Note: the PDK is modified. The flow below ran on IHP SG13G2 with a modified .lib file, in which the cells' delays, pin capacitances and power were randomly rescaled. The results are therefore not those of the original IHP SG13G2. The other PDK files (.lef, .gds, wire RC) are unchanged.

$ cat src/rtl/if_stage_if.sv
// Fetch-stage bus bundle: instruction-memory read port, EX redirect and the
// valid/ready handoff to decode. The master side is the fetch stage itself.
interface if_stage_if;
    logic        imem_req;
    logic [31:0] imem_addr;
    logic [31:0] imem_rdata;
    logic        redirect;
    logic [31:0] redirect_pc;
    logic        id_valid;
    logic        id_ready;
    logic [31:0] id_instr;
    logic [31:0] id_pc;
    logic [31:0] id_pc4;

    modport master (
        output imem_req, imem_addr, id_valid, id_instr, id_pc, id_pc4,
        input  imem_rdata, redirect, redirect_pc, id_ready
    );

    modport slave (
        input  imem_req, imem_addr, id_valid, id_instr, id_pc, id_pc4,
        output imem_rdata, redirect, redirect_pc, id_ready
    );
endinterface

$ cat src/rtl/if_stage.sv
// RV32I instruction fetch: owns the PC, issues reads to a 1-cycle synchronous
// imem and parks returned words in a 2-entry shift FIFO feeding decode.
// Requests are only issued when a slot is guaranteed for the response, so
// the FIFO can never overflow.
module if_stage #(
    parameter logic [31:0] RESET_PC = 32'h0000_0000
) (
    input  logic       clk,
    input  logic       rst,
    if_stage_if.master bus
);
    localparam logic [31:0] NOP = 32'h0000_0013;

    typedef struct packed {
        logic [31:0] pc;
        logic [31:0] instr;
    } entry_t;

    entry_t [1:0] fifo_q, fifo_n;
    logic   [1:0] count_q, count_n;
    logic         infl_q;
    logic  [31:0] infl_pc_q;
    logic  [31:0] fetch_pc_q;

    logic         head_vld;
    logic         pop;
    logic         issue;
    logic   [2:0] occ;

    assign head_vld = (count_q != 2'd0);
    assign pop      = head_vld && bus.id_ready;
    // Slots already claimed: buffered entries plus the response on its way.
    assign occ      = {1'b0, count_q} + {2'b00, infl_q};
    assign issue    = !rst && !bus.redirect && ((occ < 3'd2) || pop);

    assign bus.imem_req  = issue;
    assign bus.imem_addr = fetch_pc_q;

    // Head of FIFO drives decode; outputs forced to NOP/0 when empty.
    assign bus.id_valid = head_vld;
    assign bus.id_instr = head_vld ? fifo_q[0].instr : NOP;
    assign bus.id_pc    = head_vld ? fifo_q[0].pc : 32'h0;
    assign bus.id_pc4   = head_vld ? (fifo_q[0].pc + 32'd4) : 32'h0;

    // Next FIFO contents: pop shifts entry 1 down, then the response lands
    // behind whatever remains so order is preserved on push+pop.
    always_comb begin
        fifo_n  = fifo_q;
        count_n = count_q;
        if (pop) begin
            fifo_n[0] = fifo_q[1];
            count_n   = count_q - 2'd1;
        end
        if (infl_q) begin
            fifo_n[count_n[0]] = '{pc: infl_pc_q, instr: bus.imem_rdata};
            count_n            = count_n + 2'd1;
        end
    end

    // PC, in-flight tracking and FIFO state; redirect overrides everything.
    always_ff @(posedge clk or posedge rst) begin
        if (rst) begin
            fetch_pc_q <= RESET_PC;
            infl_q     <= 1'b0;
            infl_pc_q  <= 32'h0;
            count_q    <= 2'd0;
            fifo_q     <= '0;
        end else if (bus.redirect) begin
            fetch_pc_q <= {bus.redirect_pc[31:2], 2'b00};
            infl_q     <= 1'b0;
            count_q    <= 2'd0;
        end else begin
            if (issue) begin
                fetch_pc_q <= fetch_pc_q + 32'd4;
                infl_pc_q  <= fetch_pc_q;
            end
            infl_q  <= issue;
            count_q <= count_n;
            fifo_q  <= fifo_n;
        end
    end
endmodule

$ cat src/flat_wrapper.sv
// flat-port wrapper written by rule: the top's interface ports become plain ports
module if_stage_flat 
#(
    parameter logic [31:0] RESET_PC = 32'h0000_0000
)
  (clk, rst, bus_imem_req, bus_imem_addr, bus_id_valid, bus_id_instr, bus_id_pc, bus_id_pc4, bus_imem_rdata, bus_redirect, bus_redirect_pc, bus_id_ready);
  if_stage_if bus_i ();
  input  logic clk;
  input  logic rst;
  output wire logic [$bits(bus_i.imem_req)-1:0] bus_imem_req;
  output wire logic [$bits(bus_i.imem_addr)-1:0] bus_imem_addr;
  output wire logic [$bits(bus_i.id_valid)-1:0] bus_id_valid;
  output wire logic [$bits(bus_i.id_instr)-1:0] bus_id_instr;
  output wire logic [$bits(bus_i.id_pc)-1:0] bus_id_pc;
  output wire logic [$bits(bus_i.id_pc4)-1:0] bus_id_pc4;
  input wire logic [$bits(bus_i.imem_rdata)-1:0] bus_imem_rdata;
  input wire logic [$bits(bus_i.redirect)-1:0] bus_redirect;
  input wire logic [$bits(bus_i.redirect_pc)-1:0] bus_redirect_pc;
  input wire logic [$bits(bus_i.id_ready)-1:0] bus_id_ready;
  assign bus_imem_req = bus_i.imem_req;
  assign bus_imem_addr = bus_i.imem_addr;
  assign bus_id_valid = bus_i.id_valid;
  assign bus_id_instr = bus_i.id_instr;
  assign bus_id_pc = bus_i.id_pc;
  assign bus_id_pc4 = bus_i.id_pc4;
  assign bus_i.imem_rdata = bus_imem_rdata;
  assign bus_i.redirect = bus_redirect;
  assign bus_i.redirect_pc = bus_redirect_pc;
  assign bus_i.id_ready = bus_id_ready;
  if_stage #(.RESET_PC(RESET_PC)) u_core (.clk(clk), .rst(rst), .bus(bus_i));
endmodule
$ cat config.mk
export PLATFORM = ihp-sg13g2
export DESIGN_NAME = if_stage_flat
export DESIGN_NICKNAME = d
export VERILOG_FILES = /design/src/rtl/if_stage_if.sv /design/src/rtl/if_stage.sv /design/src/flat_wrapper.sv
export SDC_FILE = /design/constraint.sdc
export NUM_CORES = 1
export LEC_CHECK = 0
export CORE_MARGIN = 24
export CORE_UTILIZATION = 55
export CTS_CLUSTER_DIAMETER = 200
export DETAILED_ROUTE_END_ITERATION = 16
export DONT_BUFFER_PORTS = 1
export GPL_TIMING_DRIVEN = 0
export LIB_FILES = /design/modified/sg13g2_stdcell_typ_1p20V_25C.lib
export PLACE_DENSITY = 0.84
export RECOVER_POWER = 25
export SYNTH_ARGS = -nofsm -noshare
export SYNTH_HDL_FRONTEND = slang
export SYNTH_SLANG_ARGS = --single-unit
$ cat constraint.sdc
create_clock -name clk -period 5.05 [get_ports clk]
set_input_delay 0.7575 -clock clk [delete_from_list [all_inputs] [get_ports clk]]
set_output_delay 0.7575 -clock clk [all_outputs]
set_load 0.02 [all_outputs]
$ cat ihp-sg13g2_excerpts/config.mk
# From ihp-sg13g2/config.mk (excerpt)
# A value set with ?= is a default, which the design's own settings replace.
export DONT_USE_CELLS += \
sg13g2_lgcp_1 \
sg13g2_sighold \
sg13g2_slgcp_1 \
sg13g2_dfrbp_2
export IO_PLACER_V ?= Metal2
export IO_PLACER_H ?= Metal3
export CORE_MARGIN ?= 17.5
export PLACE_DENSITY ?= 0.65
export MIN_ROUTING_LAYER    ?= Metal2
export MAX_ROUTING_LAYER    ?= Metal5
$ cat ihp-sg13g2_excerpts/tech.lef
# From ihp-sg13g2/lef/sg13g2_tech.lef (excerpt)
LAYER Metal1
  TYPE ROUTING ;
  DIRECTION HORIZONTAL ;
  PITCH 0.42 ;
  WIDTH 0.16 ;
END Metal1
LAYER Metal2
  TYPE ROUTING ;
  DIRECTION VERTICAL ;
  PITCH 0.48 ;
  WIDTH 0.20 ;
END Metal2
LAYER Metal3
  TYPE ROUTING ;
  DIRECTION HORIZONTAL ;
  PITCH 0.42 ;
  WIDTH 0.20 ;
END Metal3
LAYER Metal4
  TYPE ROUTING ;
  DIRECTION VERTICAL ;
  PITCH 0.48 ;
  WIDTH 0.20 ;
END Metal4
LAYER Metal5
  TYPE ROUTING ;
  DIRECTION HORIZONTAL ;
  PITCH 0.42 ;
  WIDTH 0.20 ;
END Metal5
# From ihp-sg13g2/lef/sg13g2_stdcell.lef (excerpt)
SITE CoreSite
  CLASS CORE ;
  SIZE 0.48 BY 3.78 ;
END CoreSite
$ cat ihp-sg13g2_excerpts/setRC.tcl
# From ihp-sg13g2/setRC.tcl (excerpt)
# Resistance in kohm and capacitance in pF, per um of wire. Final timing uses extracted values instead.
set_layer_rc -layer Metal2 -resistance 2.53519E-03 -capacitance 1.69121E-04
set_layer_rc -layer Metal3 -resistance 1.54329E-03 -capacitance 1.82832E-04
set_layer_rc -layer Metal4 -resistance 6.31424E-04 -capacitance 1.66454E-04
set_layer_rc -layer Metal5 -resistance 6.84051E-04 -capacitance 8.57431E-05
set_wire_rc -signal -resistance 2.07259E-03 -capacitance 1.73072E-04
set_wire_rc -clock -resistance 2.48603E-03 -capacitance 1.44812E-04
$ cat ihp-sg13g2_excerpts/modified/cells.lib
/* Modified .lib (not the original IHP SG13G2 values) */
/* An excerpt, not the whole library; the values are the modified ones that the flow read. It holds,
   for a selection of cell families, the type with the most total area after synthesis (run 1). It
   also covers part of the worst setup path after layout (run 1). Some of that path's arcs have
   their delay table, with only the index points near the path's slews and loads. The other tables
   are samples, cut to their first index points. Other cells, attributes and tables are omitted. */
/* /design/modified/sg13g2_stdcell_typ_1p20V_25C.lib (modified) */
library (sg13g2_stdcell_typ_1p20V_25C) {
  delay_model : table_lookup;
  capacitive_load_unit (1,pf);
  leakage_power_unit : "1pW";
  time_unit : "1ns";
  voltage_unit : "1V";
  input_threshold_pct_fall : 50;
  input_threshold_pct_rise : 50;
  nom_voltage : 1.2;
  output_threshold_pct_fall : 50;
  output_threshold_pct_rise : 50;
  slew_lower_threshold_pct_fall : 20;
  slew_lower_threshold_pct_rise : 20;
  slew_upper_threshold_pct_fall : 80;
  slew_upper_threshold_pct_rise : 80;
  power_lut_template (POWER_7x7ds1) {
    variable_1 : input_transition_time;
    variable_2 : total_output_net_capacitance;
  }
  lu_table_template (TIMING_DELAY_7x7ds1) {
    variable_1 : input_net_transition;
    variable_2 : total_output_net_capacitance;
  }
  power_lut_template (passive_POWER_7x1ds1) {
    variable_1 : input_transition_time;
  }
  cell (sg13g2_a21oi_1) {
    area : 9.072;
    cell_leakage_power : 91.5816;
    pin (Y) {
      direction : "output";
      function : "!((A1*A2)+B1)";
      max_capacitance : 0.3;
      timing () {
        related_pin : "A1";
        timing_sense : negative_unate;
        timing_type : combinational;
        cell_rise (TIMING_DELAY_7x7ds1) {
          index_1 ("0.0186, 0.0966");
          index_2 ("0.001, 0.0234, 0.039");
          values ( \
            "0.0389355, 0.148323, 0.223051", \
            "0.0602977, 0.175264, 0.250344" \
          );
        }
      }
    }
    pin (A1) {
      direction : "input";
      capacitance : 0.00298378;
      rise_capacitance : 0.00295606;
      fall_capacitance : 0.0030115;
    }
    pin (A2) {
      direction : "input";
      capacitance : 0.003019;
      rise_capacitance : 0.00306486;
      fall_capacitance : 0.00297313;
    }
    pin (B1) {
      direction : "input";
      capacitance : 0.00284951;
      rise_capacitance : 0.00291931;
      fall_capacitance : 0.00277971;
    }
  }
  cell (sg13g2_and2_1) {
    area : 9.072;
    cell_leakage_power : 147.243;
    pin (X) {
      direction : "output";
      function : "(A*B)";
      max_capacitance : 0.3;
      timing () {
        related_pin : "A";
        timing_sense : positive_unate;
        timing_type : combinational;
        cell_rise (TIMING_DELAY_7x7ds1) {
          index_1 ("0.0186, 0.0966");
          index_2 ("0.001, 0.0234, 0.039");
          values ( \
            "0.0855238, 0.174256, 0.230633", \
            "0.127048, 0.217036, 0.273315" \
          );
        }
      }
    }
    pin (A) {
      direction : "input";
      capacitance : 0.00172894;
      rise_capacitance : 0.00173017;
      fall_capacitance : 0.0017277;
    }
    pin (B) {
      direction : "input";
      capacitance : 0.00172456;
      rise_capacitance : 0.00176086;
      fall_capacitance : 0.00168826;
    }
  }
  cell (sg13g2_buf_1) {
    area : 7.2576;
    pin (X) {
      direction : "output";
      function : "A";
      max_capacitance : 0.3;
      timing () {
        related_pin : "A";
        timing_sense : positive_unate;
        timing_type : combinational;
        cell_rise (TIMING_DELAY_7x7ds1) {
          index_1 ("0.0186, 0.0966, 0.174, 0.3294, 0.6408");
          index_2 ("0.001, 0.0234, 0.039, 0.0648, 0.108");
          values ( \
            "0.0715693, 0.166054, 0.228803, 0.332379, 0.505395", \
            "0.119483, 0.214888, 0.27774, 0.381154, 0.554435", \
            "0.149455, 0.245922, 0.308654, 0.412242, 0.585291", \
            "0.191388, 0.291894, 0.354508, 0.457628, 0.630474", \
            "0.247761, 0.358572, 0.420648, 0.523637, 0.695841" \
          );
        }
      }
    }
    pin (A) {
      direction : "input";
      capacitance : 0.00208232;
      rise_capacitance : 0.00210931;
      fall_capacitance : 0.00205533;
    }
  }
  cell (sg13g2_buf_2) {
    area : 9.072;
    cell_leakage_power : 141.605;
    pin (X) {
      direction : "output";
      function : "A";
      max_capacitance : 0.6;
    }
    pin (A) {
      direction : "input";
      capacitance : 0.00240972;
      rise_capacitance : 0.00244996;
      fall_capacitance : 0.00236948;
    }
  }
  cell (sg13g2_buf_4) {
    area : 14.5152;
    pin (X) {
      direction : "output";
      function : "A";
      max_capacitance : 1.2;
      timing () {
        related_pin : "A";
        timing_sense : positive_unate;
        timing_type : combinational;
        cell_fall (TIMING_DELAY_7x7ds1) {
          index_1 ("0.0186, 0.0966");
          index_2 ("0.001, 0.0936");
          values ( \
            "0.0899202, 0.18237", \
            "0.143777, 0.237679" \
          );
        }
      }
    }
    pin (A) {
      direction : "input";
      capacitance : 0.00340598;
      rise_capacitance : 0.00355046;
      fall_capacitance : 0.0032615;
    }
  }
  cell (sg13g2_dfrbpq_1) {
    area : 48.9888;
    cell_leakage_power : 633.04;
    pin (Q) {
      direction : "output";
      function : "IQ";
      max_capacitance : 0.3;
      timing () {
        related_pin : "CLK";
        timing_sense : non_unate;
        timing_type : rising_edge;
        cell_rise (TIMING_DELAY_7x7ds1) {
          index_1 ("0.0186, 0.0966, 0.174");
          index_2 ("0.001, 0.0234, 0.039");
          values ( \
            "0.168817, 0.23928, 0.286062", \
            "0.209394, 0.280478, 0.327385", \
            "0.237116, 0.30807, 0.354965" \
          );
        }
      }
    }
    pin (CLK) {
      direction : "input";
      capacitance : 0.00276968;
      rise_capacitance : 0.00296935;
      fall_capacitance : 0.00253673;
      internal_power () {
        rise_power (passive_POWER_7x1ds1) {
          index_1 ("0.0186, 0.0966, 0.174");
          values ( \
            "0.0204366, 0.0197219, 0.0197708" \
          );
        }
      }
    }
    pin (D) {
      direction : "input";
      capacitance : 0.00141962;
      rise_capacitance : 0.00140953;
      fall_capacitance : 0.00142972;
    }
    pin (RESET_B) {
      direction : "input";
      capacitance : 0.00508666;
      rise_capacitance : 0.00509659;
      fall_capacitance : 0.00507838;
    }
    ff (IQ,IQN) {
      clear : "RESET_B'";
      clocked_on : "CLK";
      next_state : "D";
    }
  }
  cell (sg13g2_inv_1) {
    area : 5.4432;
    cell_leakage_power : 48.5125;
    pin (Y) {
      direction : "output";
      function : "!(A)";
      max_capacitance : 0.3;
      timing () {
        related_pin : "A";
        timing_sense : negative_unate;
        timing_type : combinational;
        cell_rise (TIMING_DELAY_7x7ds1) {
          index_1 ("0.0186, 0.0966, 0.174");
          index_2 ("0.001, 0.0234, 0.039, 0.0648");
          values ( \
            "0.020976, 0.0865948, 0.1307, 0.203505", \
            "0.0406301, 0.129927, 0.175789, 0.24883", \
            "0.0504485, 0.164251, 0.215462, 0.291672" \
          );
        }
      }
    }
    pin (A) {
      direction : "input";
      capacitance : 0.00266673;
      rise_capacitance : 0.00271486;
      fall_capacitance : 0.00261861;
    }
  }
  cell (sg13g2_mux2_1) {
    area : 18.144;
    cell_leakage_power : 339.948;
    pin (X) {
      direction : "output";
      function : "(!S*A0)+(S*A1)";
      max_capacitance : 0.3;
      timing () {
        related_pin : "A0";
        timing_sense : positive_unate;
        timing_type : combinational;
        cell_rise (TIMING_DELAY_7x7ds1) {
          index_1 ("0.0186, 0.0966, 0.174");
          index_2 ("0.001, 0.0234");
          values ( \
            "0.104202, 0.197346", \
            "0.151042, 0.244625", \
            "0.182917, 0.277677" \
          );
        }
      }
      internal_power () {
        related_pin : "S";
        rise_power (POWER_7x7ds1) {
          index_1 ("0.0186, 0.0966, 0.174");
          index_2 ("0.001, 0.0234");
          values ( \
            "0.017972, 0.0187256", \
            "0.0177912, 0.0185065", \
            "0.0177294, 0.0183046" \
          );
        }
      }
    }
    pin (A0) {
      direction : "input";
      capacitance : 0.00289177;
      rise_capacitance : 0.00293593;
      fall_capacitance : 0.0028476;
    }
    pin (A1) {
      direction : "input";
      capacitance : 0.00299999;
      rise_capacitance : 0.00304398;
      fall_capacitance : 0.00295601;
    }
    pin (S) {
      direction : "input";
      capacitance : 0.00525232;
      rise_capacitance : 0.00530045;
      fall_capacitance : 0.00520419;
    }
  }
  cell (sg13g2_nand2_1) {
    area : 7.2576;
    cell_leakage_power : 86.1203;
    pin (Y) {
      direction : "output";
      function : "!(A*B)";
      max_capacitance : 0.3;
    }
    pin (A) {
      direction : "input";
      capacitance : 0.0023376;
      rise_capacitance : 0.00237139;
      fall_capacitance : 0.00230382;
    }
    pin (B) {
      direction : "input";
      capacitance : 0.00241228;
      rise_capacitance : 0.00250778;
      fall_capacitance : 0.00231676;
    }
  }
  cell (sg13g2_nand2b_1) {
    area : 9.072;
    pin (Y) {
      direction : "output";
      function : "!(!A_N*B)";
      max_capacitance : 0.3;
      timing () {
        related_pin : "A_N";
        timing_sense : positive_unate;
        timing_type : combinational;
        cell_fall (TIMING_DELAY_7x7ds1) {
          index_1 ("0.0966, 0.174");
          index_2 ("0.001, 0.0234");
          values ( \
            "0.0787322, 0.158934", \
            "0.0953172, 0.175766" \
          );
        }
      }
    }
    pin (A_N) {
      direction : "input";
      capacitance : 0.00181617;
      rise_capacitance : 0.0018404;
      fall_capacitance : 0.00179193;
    }
    pin (B) {
      direction : "input";
      capacitance : 0.00245055;
      rise_capacitance : 0.00254641;
      fall_capacitance : 0.0023547;
    }
  }
  cell (sg13g2_nand3_1) {
    area : 9.072;
    pin (Y) {
      direction : "output";
      function : "!(A*B*C)";
      max_capacitance : 0.3;
      timing () {
        related_pin : "A";
        timing_sense : negative_unate;
        timing_type : combinational;
        cell_fall (TIMING_DELAY_7x7ds1) {
          index_1 ("0.174, 0.3294");
          index_2 ("0.001, 0.0234");
          values ( \
            "0.0710756, 0.209433", \
            "0.0897612, 0.258302" \
          );
        }
      }
    }
    pin (A) {
      direction : "input";
      capacitance : 0.00233261;
      rise_capacitance : 0.00236175;
      fall_capacitance : 0.00230348;
    }
    pin (B) {
      direction : "input";
      capacitance : 0.00243769;
      rise_capacitance : 0.00252308;
      fall_capacitance : 0.0023523;
    }
    pin (C) {
      direction : "input";
      capacitance : 0.00241313;
      rise_capacitance : 0.0025112;
      fall_capacitance : 0.00231505;
    }
  }
  cell (sg13g2_nor2_1) {
    area : 7.2576;
    cell_leakage_power : 86.2404;
    pin (Y) {
      direction : "output";
      function : "!(A+B)";
      max_capacitance : 0.3;
      timing () {
        related_pin : "A";
        timing_sense : negative_unate;
        timing_type : combinational;
        cell_rise (TIMING_DELAY_7x7ds1) {
          index_1 ("0.0186, 0.0966");
          index_2 ("0.001, 0.0234");
          values ( \
            "0.0478206, 0.197125", \
            "0.0747961, 0.232606" \
          );
        }
      }
    }
    pin (A) {
      direction : "input";
      capacitance : 0.00228051;
      rise_capacitance : 0.00225914;
      fall_capacitance : 0.00230189;
    }
    pin (B) {
      direction : "input";
      capacitance : 0.00218929;
      rise_capacitance : 0.00224458;
      fall_capacitance : 0.00213401;
    }
  }
  cell (sg13g2_o21ai_1) {
    area : 9.072;
    cell_leakage_power : 122.841;
    pin (Y) {
      direction : "output";
      function : "!((A1+A2)*B1)";
      max_capacitance : 0.3;
      timing () {
        related_pin : "A1";
        timing_sense : negative_unate;
        timing_type : combinational;
        cell_rise (TIMING_DELAY_7x7ds1) {
          index_1 ("0.0186, 0.0966, 0.174");
          index_2 ("0.001, 0.0234, 0.039");
          values ( \
            "0.0521364, 0.174429, 0.258168", \
            "0.0743717, 0.199705, 0.283664", \
            "0.0888295, 0.221337, 0.305603" \
          );
        }
      }
      internal_power () {
        related_pin : "B1";
        rise_power (POWER_7x7ds1) {
          index_1 ("0.0186, 0.0966, 0.174");
          index_2 ("0.001, 0.0234, 0.039");
          values ( \
            "0.0034005, 0.00443169, 0.00441639", \
            "0.00309255, 0.00395777, 0.00403602", \
            "0.00339027, 0.00366731, 0.0039411" \
          );
        }
      }
    }
    pin (A1) {
      direction : "input";
      capacitance : 0.00333783;
      rise_capacitance : 0.00342954;
      fall_capacitance : 0.00324613;
    }
    pin (A2) {
      direction : "input";
      capacitance : 0.00330719;
      rise_capacitance : 0.00349226;
      fall_capacitance : 0.00312212;
    }
    pin (B1) {
      direction : "input";
      capacitance : 0.00317753;
      rise_capacitance : 0.00326662;
      fall_capacitance : 0.00308844;
    }
  }
  cell (sg13g2_or2_1) {
    area : 9.072;
    cell_leakage_power : 90.767;
    pin (X) {
      direction : "output";
      function : "(A+B)";
      max_capacitance : 0.3;
      timing () {
        related_pin : "A";
        timing_sense : positive_unate;
        timing_type : combinational;
        cell_rise (TIMING_DELAY_7x7ds1) {
          index_1 ("0.0186, 0.0966, 0.174");
          index_2 ("0.001, 0.0234, 0.039");
          values ( \
            "0.082859, 0.179841, 0.243688", \
            "0.13749, 0.235241, 0.299166", \
            "0.172721, 0.27175, 0.335614" \
          );
        }
      }
    }
    pin (A) {
      direction : "input";
      capacitance : 0.00249344;
      rise_capacitance : 0.00248389;
      fall_capacitance : 0.00250297;
    }
    pin (B) {
      direction : "input";
      capacitance : 0.00232009;
      rise_capacitance : 0.00237245;
      fall_capacitance : 0.00226772;
    }
  }
  cell (sg13g2_tielo) {
    area : 7.2576;
    cell_leakage_power : 80.4087;
    pin (L_LO) {
      direction : "output";
      function : "0";
    }
  }
  cell (sg13g2_xnor2_1) {
    area : 14.5152;
    cell_leakage_power : 245.406;
    pin (Y) {
      direction : "output";
      function : "!(A^B)";
      max_capacitance : 0.3;
      timing () {
        related_pin : "A";
        timing_sense : non_unate;
        timing_type : combinational;
        cell_rise (TIMING_DELAY_7x7ds1) {
          index_1 ("0.0186, 0.0966");
          index_2 ("0.001, 0.0234");
          values ( \
            "0.0734347, 0.25166", \
            "0.110616, 0.295087" \
          );
        }
      }
    }
    pin (A) {
      direction : "input";
      capacitance : 0.00500339;
      rise_capacitance : 0.00503293;
      fall_capacitance : 0.00497385;
    }
    pin (B) {
      direction : "input";
      capacitance : 0.0045286;
      rise_capacitance : 0.00454755;
      fall_capacitance : 0.00450964;
    }
  }
}
# results with the modified .lib
## Use of the excerpt's cells after synthesis (run 1)

Instances and area:

| cell type | number | total area (um2) |
|---|---|---|
| dfrbpq_1 | 189 | 9258.9 |
| mux2_1 | 87 | 1578.5 |
| o21ai_1 | 100 | 907.2 |
| nor2_1 | 102 | 740.3 |
| a21oi_1 | 67 | 607.8 |
| and2_1 | 64 | 580.6 |
| or2_1 | 62 | 562.5 |
| xnor2_1 | 28 | 406.4 |
| nand2_1 | 53 | 384.7 |
| buf_2 | 41 | 372.0 |
| buf_1 | 37 | 268.5 |
| nand3_1 | 29 | 263.1 |
| buf_4 | 10 | 145.2 |
| nand2b_1 | 9 | 81.6 |
| inv_1 | 13 | 70.8 |
| tielo | 1 | 7.3 |
| other types (16) | 108 | 1382.5 |
| total | 1000 | 17617.7 |

## Cell delays on the worst setup path of the routed design (run 1)

Extracted parasitics: loads include the wires, and delays are computed at the effective capacitance, not at the whole load.

- Kind: input-to-output
- Arrival at the input port: 0.7575 ns

Arcs:

| cell type | arc | transitions | input wire delay (ns) | slew at the input (ns) | load (pF) | cell delay (ns) |
|---|---|---|---|---|---|---|
| inv_1 | A to Y | fall to rise | 0.0001 | 0.0001 | 0.0029 | 0.0215 |
| buf_1 | A to X | rise to rise | 0.0000 | 0.0161 | 0.0600 | 0.3104 |
| buf_1 | A to X | rise to rise | 0.0010 | 0.3580 | 0.0211 | 0.2876 |
| buf_1 | A to X | rise to rise | 0.0001 | 0.1406 | 0.0234 | 0.2324 |
| buf_1 | A to X | rise to rise | 0.0001 | 0.1470 | 0.0536 | 0.3559 |
| nand3_1 | A to Y | rise to fall | 0.0007 | 0.3205 | 0.0171 | 0.2081 |
| nand2b_1 | A_N to Y | fall to fall | 0.0002 | 0.1739 | 0.0075 | 0.1185 |
| buf_4 | A to X | fall to fall | 0.0001 | 0.0813 | 0.0262 | 0.1584 |
| buf_1 | A to X | fall to fall | 0.0004 | 0.0508 | 0.0499 | 0.2606 |
| buf_1 | A to X | fall to fall | 0.0007 | 0.2286 | 0.0192 | 0.2347 |
| buf_1 | A to X | fall to fall | 0.0001 | 0.1028 | 0.0371 | 0.2513 |
| inv_1 | A to Y | fall to rise | 0.0002 | 0.1733 | 0.0291 | 0.1823 |

- Arrival: 3.3835 ns
- Data required time: 4.2925 ns
- Path slack: 0.9090 ns

# results with the modified .lib
==> out/qor.csv, run 1 <==
stage;metric;value;unit
status;outcome;finished, violations left;
status;violations;max-fanout violations;
floorplan;core-area;31050;µm²
global_routing;first_global_vias;7898;
global_routing;grt_pass1_wl;58.72;mm
route;via_per_inst;6.616;
logic_synthesis;synth.area.mux_share;9.073;%
timing;finalClockSkew;0.006598;ns
power;max-vdd-ir-drop;0.003655;V
worst_setup_path;crit_slowest_cell;buf_1;
logic_synthesis;netlist_area;17620;µm²
timing;min_period;4.141;ns
job;max-cap-violations;0;
place;hpwl;30.95;mm
cells_and_area;drive_above_1_share;8.885;%
worst_setup_path;start_kind;input pin;
worst_setup_path;rrSetupSlack;2.54;ns
route;via_count;7595;
logic_synthesis;syn_avg_cell_area;17.62;µm²
route;post_drt_wl_per_cell;34.35;µm
global_routing;grt_max_degree;17;
route;drc;0;
worst_setup_path;worstRegToRegCells;12;
floorplan;taps;0;
floorplan;fp.dieArea;51520;µm²
hold_path;holdCritPathClass;in2reg;
clock_tree;holdBufCountCts;0;
clock_tree;postCtsSetupRepairBufs;0;
route;drt-total-wl;39.44;mm
floorplan;rows;46;
timing;fin_ws;0.9090;ns
clock_tree;cts_resized;0;
logic_synthesis;synth_area_leaders;dfrbpq_1, mux2_1, o21ai_1;
timing;worst_pin_slew;0.4146;ns
place;place_ws;0.9579;ns
logic_synthesis;synth_compound_area_share;8.867;%
logic_synthesis;yosys_warnings;1;
hold_path;min_from;bus_redirect_pc[17];
clock_tree;cts.sinks;189;
logic_synthesis;synth_top_area_share;52.55;%
worst_setup_path;worstPathRequired;4.29;ns
worst_setup_path;cp.arrival;3.38;ns
timing;rsz0062_at_grt;no;
worst_setup_path;critPathMaxFanout;8;
place;port_buffers;0;
worst_setup_path;regToRegEndpoint;u_core.fifo_q[0];
worst_setup_path;cp-end-kind;output port;
global_routing;grt_remaining_overflow;0;
worst_setup_path;crit_buf_inv;10;
timing;drv_fanout;1;
worst_setup_path;reg2reg_from;u_core.count_q[0];
route;drt_iter0_markers;358;
floorplan;die_w;227.0;µm
timing;report.final.hold_viol_count;0;
timing;relSlewSlack;83.46;%
clock_tree;clk_latency;0.55;ns
place;routabilityCongestion;0.6004;
worst_setup_path;slowest_delay;0.36;ns
clock_tree;root_buffer;buf_8;
place;dpl_cell_area;18280;µm²
route;drt_pass1_iterations;4;
timing;whs;0.2941;ns
floorplan;floorplan.initialDensity;56.74;%
worst_setup_path;cp_top_family;buffers and inverters;
logic_synthesis;ys_types;32;
hold_path;min_to;u_core.bus.imem_addr[17];
worst_setup_path;crit_top_cell;buf_1;
clock_tree;clk_path_buf_depth;3;
cells_and_area;antennaDiodeCount;0;
timing;tns;0;ns
route;ant_nets;0;
cells_and_area;design_area;19820;µm²
worst_setup_path;cp.depth;12;
logic_synthesis;synth_seq_area_share;52.55;%
power;power_density;342.2;nW/µm²
timing;max_freq;0.2415;GHz
worst_setup_path;cp_cell_sequence;inv_1 > buf_1 > buf_1 > buf_1 > buf_1 > nand3_1 > nand2b_1 > buf_4 > buf_1 > buf_1 > buf_1 > inv_1;
power;p_leak;1081;nW
clock_tree;cts_tree;built;
logic_synthesis;synth_xor_area_share;4.119;%
logic_synthesis;synth_ff_type;dfrbpq_1;
floorplan;die_h;227.0;µm
timing;slew_violations;0;
clock_tree;clk_pin_slew;0.04;ns
global_routing;grt_use_total;10.06;%
cells_and_area;syn2layout_area_growth;12.47;%
worst_setup_path;critPathKind;in2out;
logic_synthesis;synthCells;1000;
logic_synthesis;synth-simple-area-share;19.55;%
floorplan;ios;198;
logic_synthesis;yosysTopAreaCell;dfrbpq_1;
logic_synthesis;ys_ff_latch;189;
timing;period_share;82.00;%
clock_tree;htree_levels;5;
logic_synthesis;synth_comb_area_leader;simple AND/OR/NAND/NOR gates;
hold_path;holdPathStages;2;
global_routing;antenna_found_initial;0;
timing;setup_viol;0;
clock_tree;cts_buffers;49;
cells_and_area;nets;1215;
synthesized netlist by cell type, types with 2 or more instances:
cell type and count:
a21o_1 2, a21oi_1 67, a22oi_1 2, and2_1 64
and3_1 4, and4_1 3, buf_1 37, buf_2 41
buf_4 10, buf_8 7, dfrbpq_1 189, inv_1 13
mux2_1 87, nand2_1 53, nand2b_1 9, nand3_1 29
nand3b_1 5, nand4_1 20, nor2_1 102, nor2b_1 7
nor3_1 12, nor4_1 14, o21ai_1 100, or2_1 62
or3_1 2, or4_1 5, xnor2_1 28, xor2_1 22
worst max path at each step:
stage          startpoint           end
2_1_floorplan         rst  bus_imem_req
3_3_place_gp          rst  bus_imem_req
3_5_place_dp          rst  bus_imem_req
4_1_cts               rst  bus_imem_req
5_1_grt               rst  bus_imem_req
6_report              rst  bus_imem_req
per-stage QoR:
step | power (mW) | std cells | util (%)
after global placement | 5.056 | 1001 | 56.77
final | 6.780 | 1148 | 63.82
after floorplan | 4.936 | 1001 | -
after detailed placement | 5.077 | 1091 | 58.88
after CTS | 6.788 | 1143 | 63.77
after global routing | 6.925 | 1148 | 63.82
power by group:
group | switching, mW | internal [mW] | total (mW)
Sequential | 0.139 | 4.33 | 4.47
Clock | 0.443 | 1.29 | 1.74
Combinational | 0.243 | 0.329 | 0.572
layer usage:
metal	wire length [µm]	up-vias	GRT usage (%)	part of all wire (%)
Metal1	-	3817	-	-
Metal5	0	-	0	0
Metal3	18700	162	16.85	47
Metal4	1245	0	0.1703	3.2
Metal2	19500	3616	23.97	49
logic make-up after synthesis:
| group | Yosys count |
|---|---|
| XOR/XNOR | 50 |
| buffers and inverters | 108 |
| multiplexers | 88 |
| AO/OA/AOI/OAI | 171 |
| AND/OR/NAND/NOR | 393 |
| flip-flops | 189 |
| other | 1 |
layout make-up:
type / count / area, µm²
fill: 1503 / 11230
sequential: 189 / 9259
multi-input combinational: 702 / 7330
clock buffer: 49 / 1504
buffer: 95 / 930.8
timing repair buffer: 95 / 689.5
inverter: 13 / 70.76
clock inverter: 3 / 16.33
tie: 2 / 14.52
worst reg2reg max path: stages, from the launching register on:
cell      delay (ns)
dfrbpq_1        0.23
nor2_1          0.07
buf_2           0.19
inv_1           0.11
buf_1           0.39
nand2_1         0.12
a21oi_1         0.08
buf_2           0.16
buf_1           0.32
buf_2           0.26
buf_1           0.26
nor2_1          0.12
a21oi_1         0.07
registers in the layout (all words and copies together) (netlist names):
register	cells
u_core.infl_q	1
u_core.count_q	2
u_core.bus.imem_addr	30
u_core.infl_pc_q	30
u_core.fifo_q	126
cell usage in the layout (no fill, tap or decap), drive strengths merged:
cell type    n
a21o         2
a21oi       67
a22oi        2
and2        64
and3         4
and4         3
buf        239
dfrbpq     189
inv         16
mux2        88
nand2       53
nand2b       9
nand3       29
nand3b       5
nand4       20
nor2       102
nor2b        7
nor3        12
nor4        15
o21ai      100
or2         63
or3          2
or4          5
tielo        2
xnor2       28
xor2        22
(Power assumes the default switching activity.)
==> inputs of run 2 (changes only) <==
--- a/config.mk
+++ b/config.mk
@@ -5,6 +5,7 @@
 export SDC_FILE = /design/constraint.sdc
 export NUM_CORES = 1
 export LEC_CHECK = 0
+export ABC_AREA = 1
 export CORE_MARGIN = 24
 export CORE_UTILIZATION = 55
 export CTS_CLUSTER_DIAMETER = 200
@@ -12,7 +13,7 @@
 export DONT_BUFFER_PORTS = 1
 export GPL_TIMING_DRIVEN = 0
 export LIB_FILES = /design/modified/sg13g2_stdcell_typ_1p20V_25C.lib
-export PLACE_DENSITY = 0.84
+export PLACE_DENSITY = 0.82
 export RECOVER_POWER = 25
 export SYNTH_ARGS = -nofsm -noshare
 export SYNTH_HDL_FRONTEND = slang
==> constraint.sdc (replaced) <==
create_clock -name clk -period 3.9 [get_ports clk]
set_input_delay 0.585 -clock clk [delete_from_list [all_inputs] [get_ports clk]]
set_output_delay 0.585 -clock clk [all_outputs]
set_load 0.02 [all_outputs]
# results with the modified .lib
==> run 2 against run 1 <==
Net effect:
- the run still ends with max-fanout violations unresolved
- combinational power is 4.0% lower
- clock power rose by 30%
- total power increased by 26%
- clock skew hardly changed
- clock-buffer cell count did not move
- worst setup slack got worse by 0.63 ns
- final cell count increased by 21%
- sequential share of layout area about the same
- sequential power rose by 28%
==> out/qor.csv, run 2 <==
stage;metric;value;unit;change
power;p_leak;1034;nW;-4.3%
route;via_per_inst;6.218;;-6.0%
route;ant_nets;0;;unchanged
logic_synthesis;synth.cells.most_frequent;nand2_1, o21ai_1, dfrbpq_1;;
timing;period_share;92.76;%;
power;power_density;430.5;nW/µm²;+26%
floorplan;die_h;226.1;µm;-0.39%
worst_setup_path;startpoint;u_core.fifo_q[34];;
worst_setup_path;cp-end-kind;output port;;
logic_synthesis;synth.most_common_cell;nand2_1;;
cells_and_area;nFillCells;1557;;+3.6%
floorplan;floorplan.initialDensity;56.34;%;-0.40 points
place;port_buffers;0;;unchanged
route;drt_pass1_iterations;4;;unchanged
timing;report.final.hold_viol_count;0;;unchanged
clock_tree;cts_tree;built;;
route;drt-total-wl;40.07;mm;+1.6%
logic_synthesis;ys_types;28;;-13%
cells_and_area;largest-register;u_core.fifo_q;;
cells_and_area;layout.cells.non_filler;1384;;+21%
logic_synthesis;ys_ff_latch;189;;unchanged
clock_tree;htree_levels;5;;unchanged
floorplan;taps;0;;unchanged
clock_tree;clk_path_buf_depth;3;;unchanged
floorplan;ios;198;;unchanged
timing;relSlewSlack;78.53;%;-4.9 points
hold_path;holdCritPathClass;in2reg;;
clock_tree;cts.sinks;189;;unchanged
clock_tree;cts_buffers;49;;unchanged
logic_synthesis;synthCells;1217;;+22%
cells_and_area;design_area;19810;µm²;about the same
logic_synthesis;yosys_warnings;1;;unchanged
cells_and_area;largest_reg_flops;126;;unchanged
clock_tree;clk_latency;0.55;ns;about the same
logic_synthesis;synth_area_leaders;dfrbpq_1, o21ai_1, nand2_1;;
timing;min_period;3.618;ns;
timing;setup_viol;0;;unchanged
power;max-vdd-ir-drop;0.005255;V;+44%
status;violations;max-fanout violations;;
place;routabilityCongestion;0.5428;;-9.6%
route;via_count;8606;;+13%
floorplan;core-area;30960;µm²;-0.27%
cells_and_area;nets;1451;;+19%
global_routing;grt_remaining_overflow;0;;unchanged
global_routing;first_global_vias;8389;;+6.2%
timing;slew_violations;0;;unchanged
worst_setup_path;reg2reg_from;u_core.count_q[0];;
timing;whs;0.1251;ns;-0.1690 ns
route;post_drt_wl_per_cell;28.95;µm;-16%
logic_synthesis;synth_ff_type;dfrbpq_1;;
global_routing;grt_pass1_wl;59.36;mm;+1.1%
floorplan;rows;46;;unchanged
cells_and_area;drive_above_1_share;5.708;%;-3.2 points
timing;max_freq;0.2764;GHz;
floorplan;fp.dieArea;51120;µm²;-0.77%
logic_synthesis;netlist_area;17450;µm²;-0.98%
floorplan;die_w;226.1;µm;-0.39%
logic_synthesis;yosysTopAreaCell;dfrbpq_1;;
cells_and_area;antennaDiodeCount;0;;unchanged
cells_and_area;final_cell_mix;nand2_1, o21ai_1, buf_1, dfrbpq_1, inv_1;;
logic_synthesis;syn_avg_cell_area;14.33;µm²;-19%
worst_setup_path;start_kind;flop;;
timing;worst_pin_slew;0.5382;ns;+0.1236 ns
timing;drv_fanout;1;;unchanged
worst_setup_path;critPathMaxFanout;5;;-3
clock_tree;root_buffer;buf_8;;
place;dpl_cell_area;18210;µm²;-0.39%
timing;tns;0;ns;unchanged
timing;fin_ws;0.2822;ns;-0.6267 ns
global_routing;grt_use_total;10.23;%;+0.17 points
route;drc;0;;unchanged
clock_tree;clk_pin_slew;0.04;ns;about the same
global_routing;grt_max_degree;17;;unchanged
place;hpwl;31.69;mm;+2.4%
logic_synthesis;synth_top_area_share;53.07;%;+0.52 points
worst_setup_path;worstPathRequired;3.31;ns;-0.98 ns
status;outcome;finished, violations left;;
place;placedCellCount;1322;;+21%
cells_and_area;final_common_cell;nand2_1;;
place;place_ws;0.5501;ns;-0.4078 ns
worst_setup_path;critPathKind;reg2out;;
hold_path;min_from;bus_redirect_pc[2];;
cells_and_area;syn2layout_area_growth;13.56;%;
global_routing;antenna_found_initial;0;;unchanged
job;max-cap-violations;0;;unchanged
timing;rsz0062_at_grt;yes;;
route;drt_iter0_markers;484;;+35%
timing;finalClockSkew;0.006629;ns;+0.00003104 ns
worst_setup_path;cp.arrival;3.03;ns;-0.35 ns
logic_synthesis;synth_seq_area_share;53.07;%;+0.52 points
run 2: path summary, 6_finish.rpt:
kind	slack, ns	to	cells past startpoint
max	0.28	bus_id_pc4[31]	20
min	0.13	u_core.bus.imem_addr[2]	2
max reg2reg	0.89	u_core.fifo_q[6]	13
min reg2reg	0.29	u_core.fifo_q[112]	2
max in group asynchronous	2.34	u_core.fifo_q[124]	5
min in group asynchronous	0.69	u_core.fifo_q[95]	3
run 2: logic make-up after synthesis:
family | Yosys count | synth area share, %
xor gates and xnor gates | 4 | 0.3328
other | 1 | 0.04160
and+or+nand+nor | 514 | 23.79
DFF | 189 | 53.07
AOI/OAI and AO/OA | 266 | 13.83
buffers and inverters | 243 | 8.934
run 2: cell type report:
cell class                 instances  area, µm²  share of cell area (%)
buffer                            90      723.9                   3.654
clock buffer                      49       1504                   7.592
clock inverter                     3      16.33                 0.08243
inverter                         153      834.6                   4.213
multi-input combinational        784       6632                   33.47
sequential                       189       9259                   46.74
tie                                2      14.52                 0.07327
timing repair buffer             114      827.4                   4.176
run 2: through the flow:
stage | utilization, % | total power, mW
4_1_cts | 63.72 | 8.537
3_5_place_dp | 58.81 | 6.319
3_3_place_gp | 56.37 | 6.289
2_1_floorplan | - | 6.163
6_report | 63.98 | 8.529
5_1_grt | 63.98 | 8.711
run 2: power by group:
group / internal (mW) / total (mW) / switching [mW]
Clock: 1.68 / 2.26 / 0.580
Combinational: 0.240 / 0.549 / 0.309
Sequential: 5.60 / 5.72 / 0.124
run 2: what timing repair did:
item                                    4_1_cts  5_1_grt
setup buffers                                 0        7
endpoints found under the setup margin        0        3
resized for setup                             0        2
endpoints found under the hold margin         0        0
hold buffers                                  0        0
run 2: per-layer routing:
metal | GRT usage, % | vias up | wire (µm)
Metal3 | 15.87 | 266 | 17340
Metal5 | 0 | - | 0
Metal1 | - | 4399 | -
Metal4 | 0.6421 | 0 | 1948
Metal2 | 25.51 | 3941 | 20780
run 2: worst max-delay path: stages (launching register included):
cell	delay (ns)
dfrbpq_1	0.22
nand3_1	0.07
buf_4	0.14
nor2b_2	0.07
nand4_1	0.08
buf_2	0.16
nor2b_2	0.08
nand4_1	0.10
buf_4	0.16
nor2b_2	0.07
nand4_1	0.07
buf_2	0.14
nor2b_2	0.07
nand4_1	0.08
buf_4	0.15
nor2b_2	0.07
nand4_1	0.07
buf_2	0.16
nor3_2	0.19
nand4_1	0.18
a21oi_2	0.15
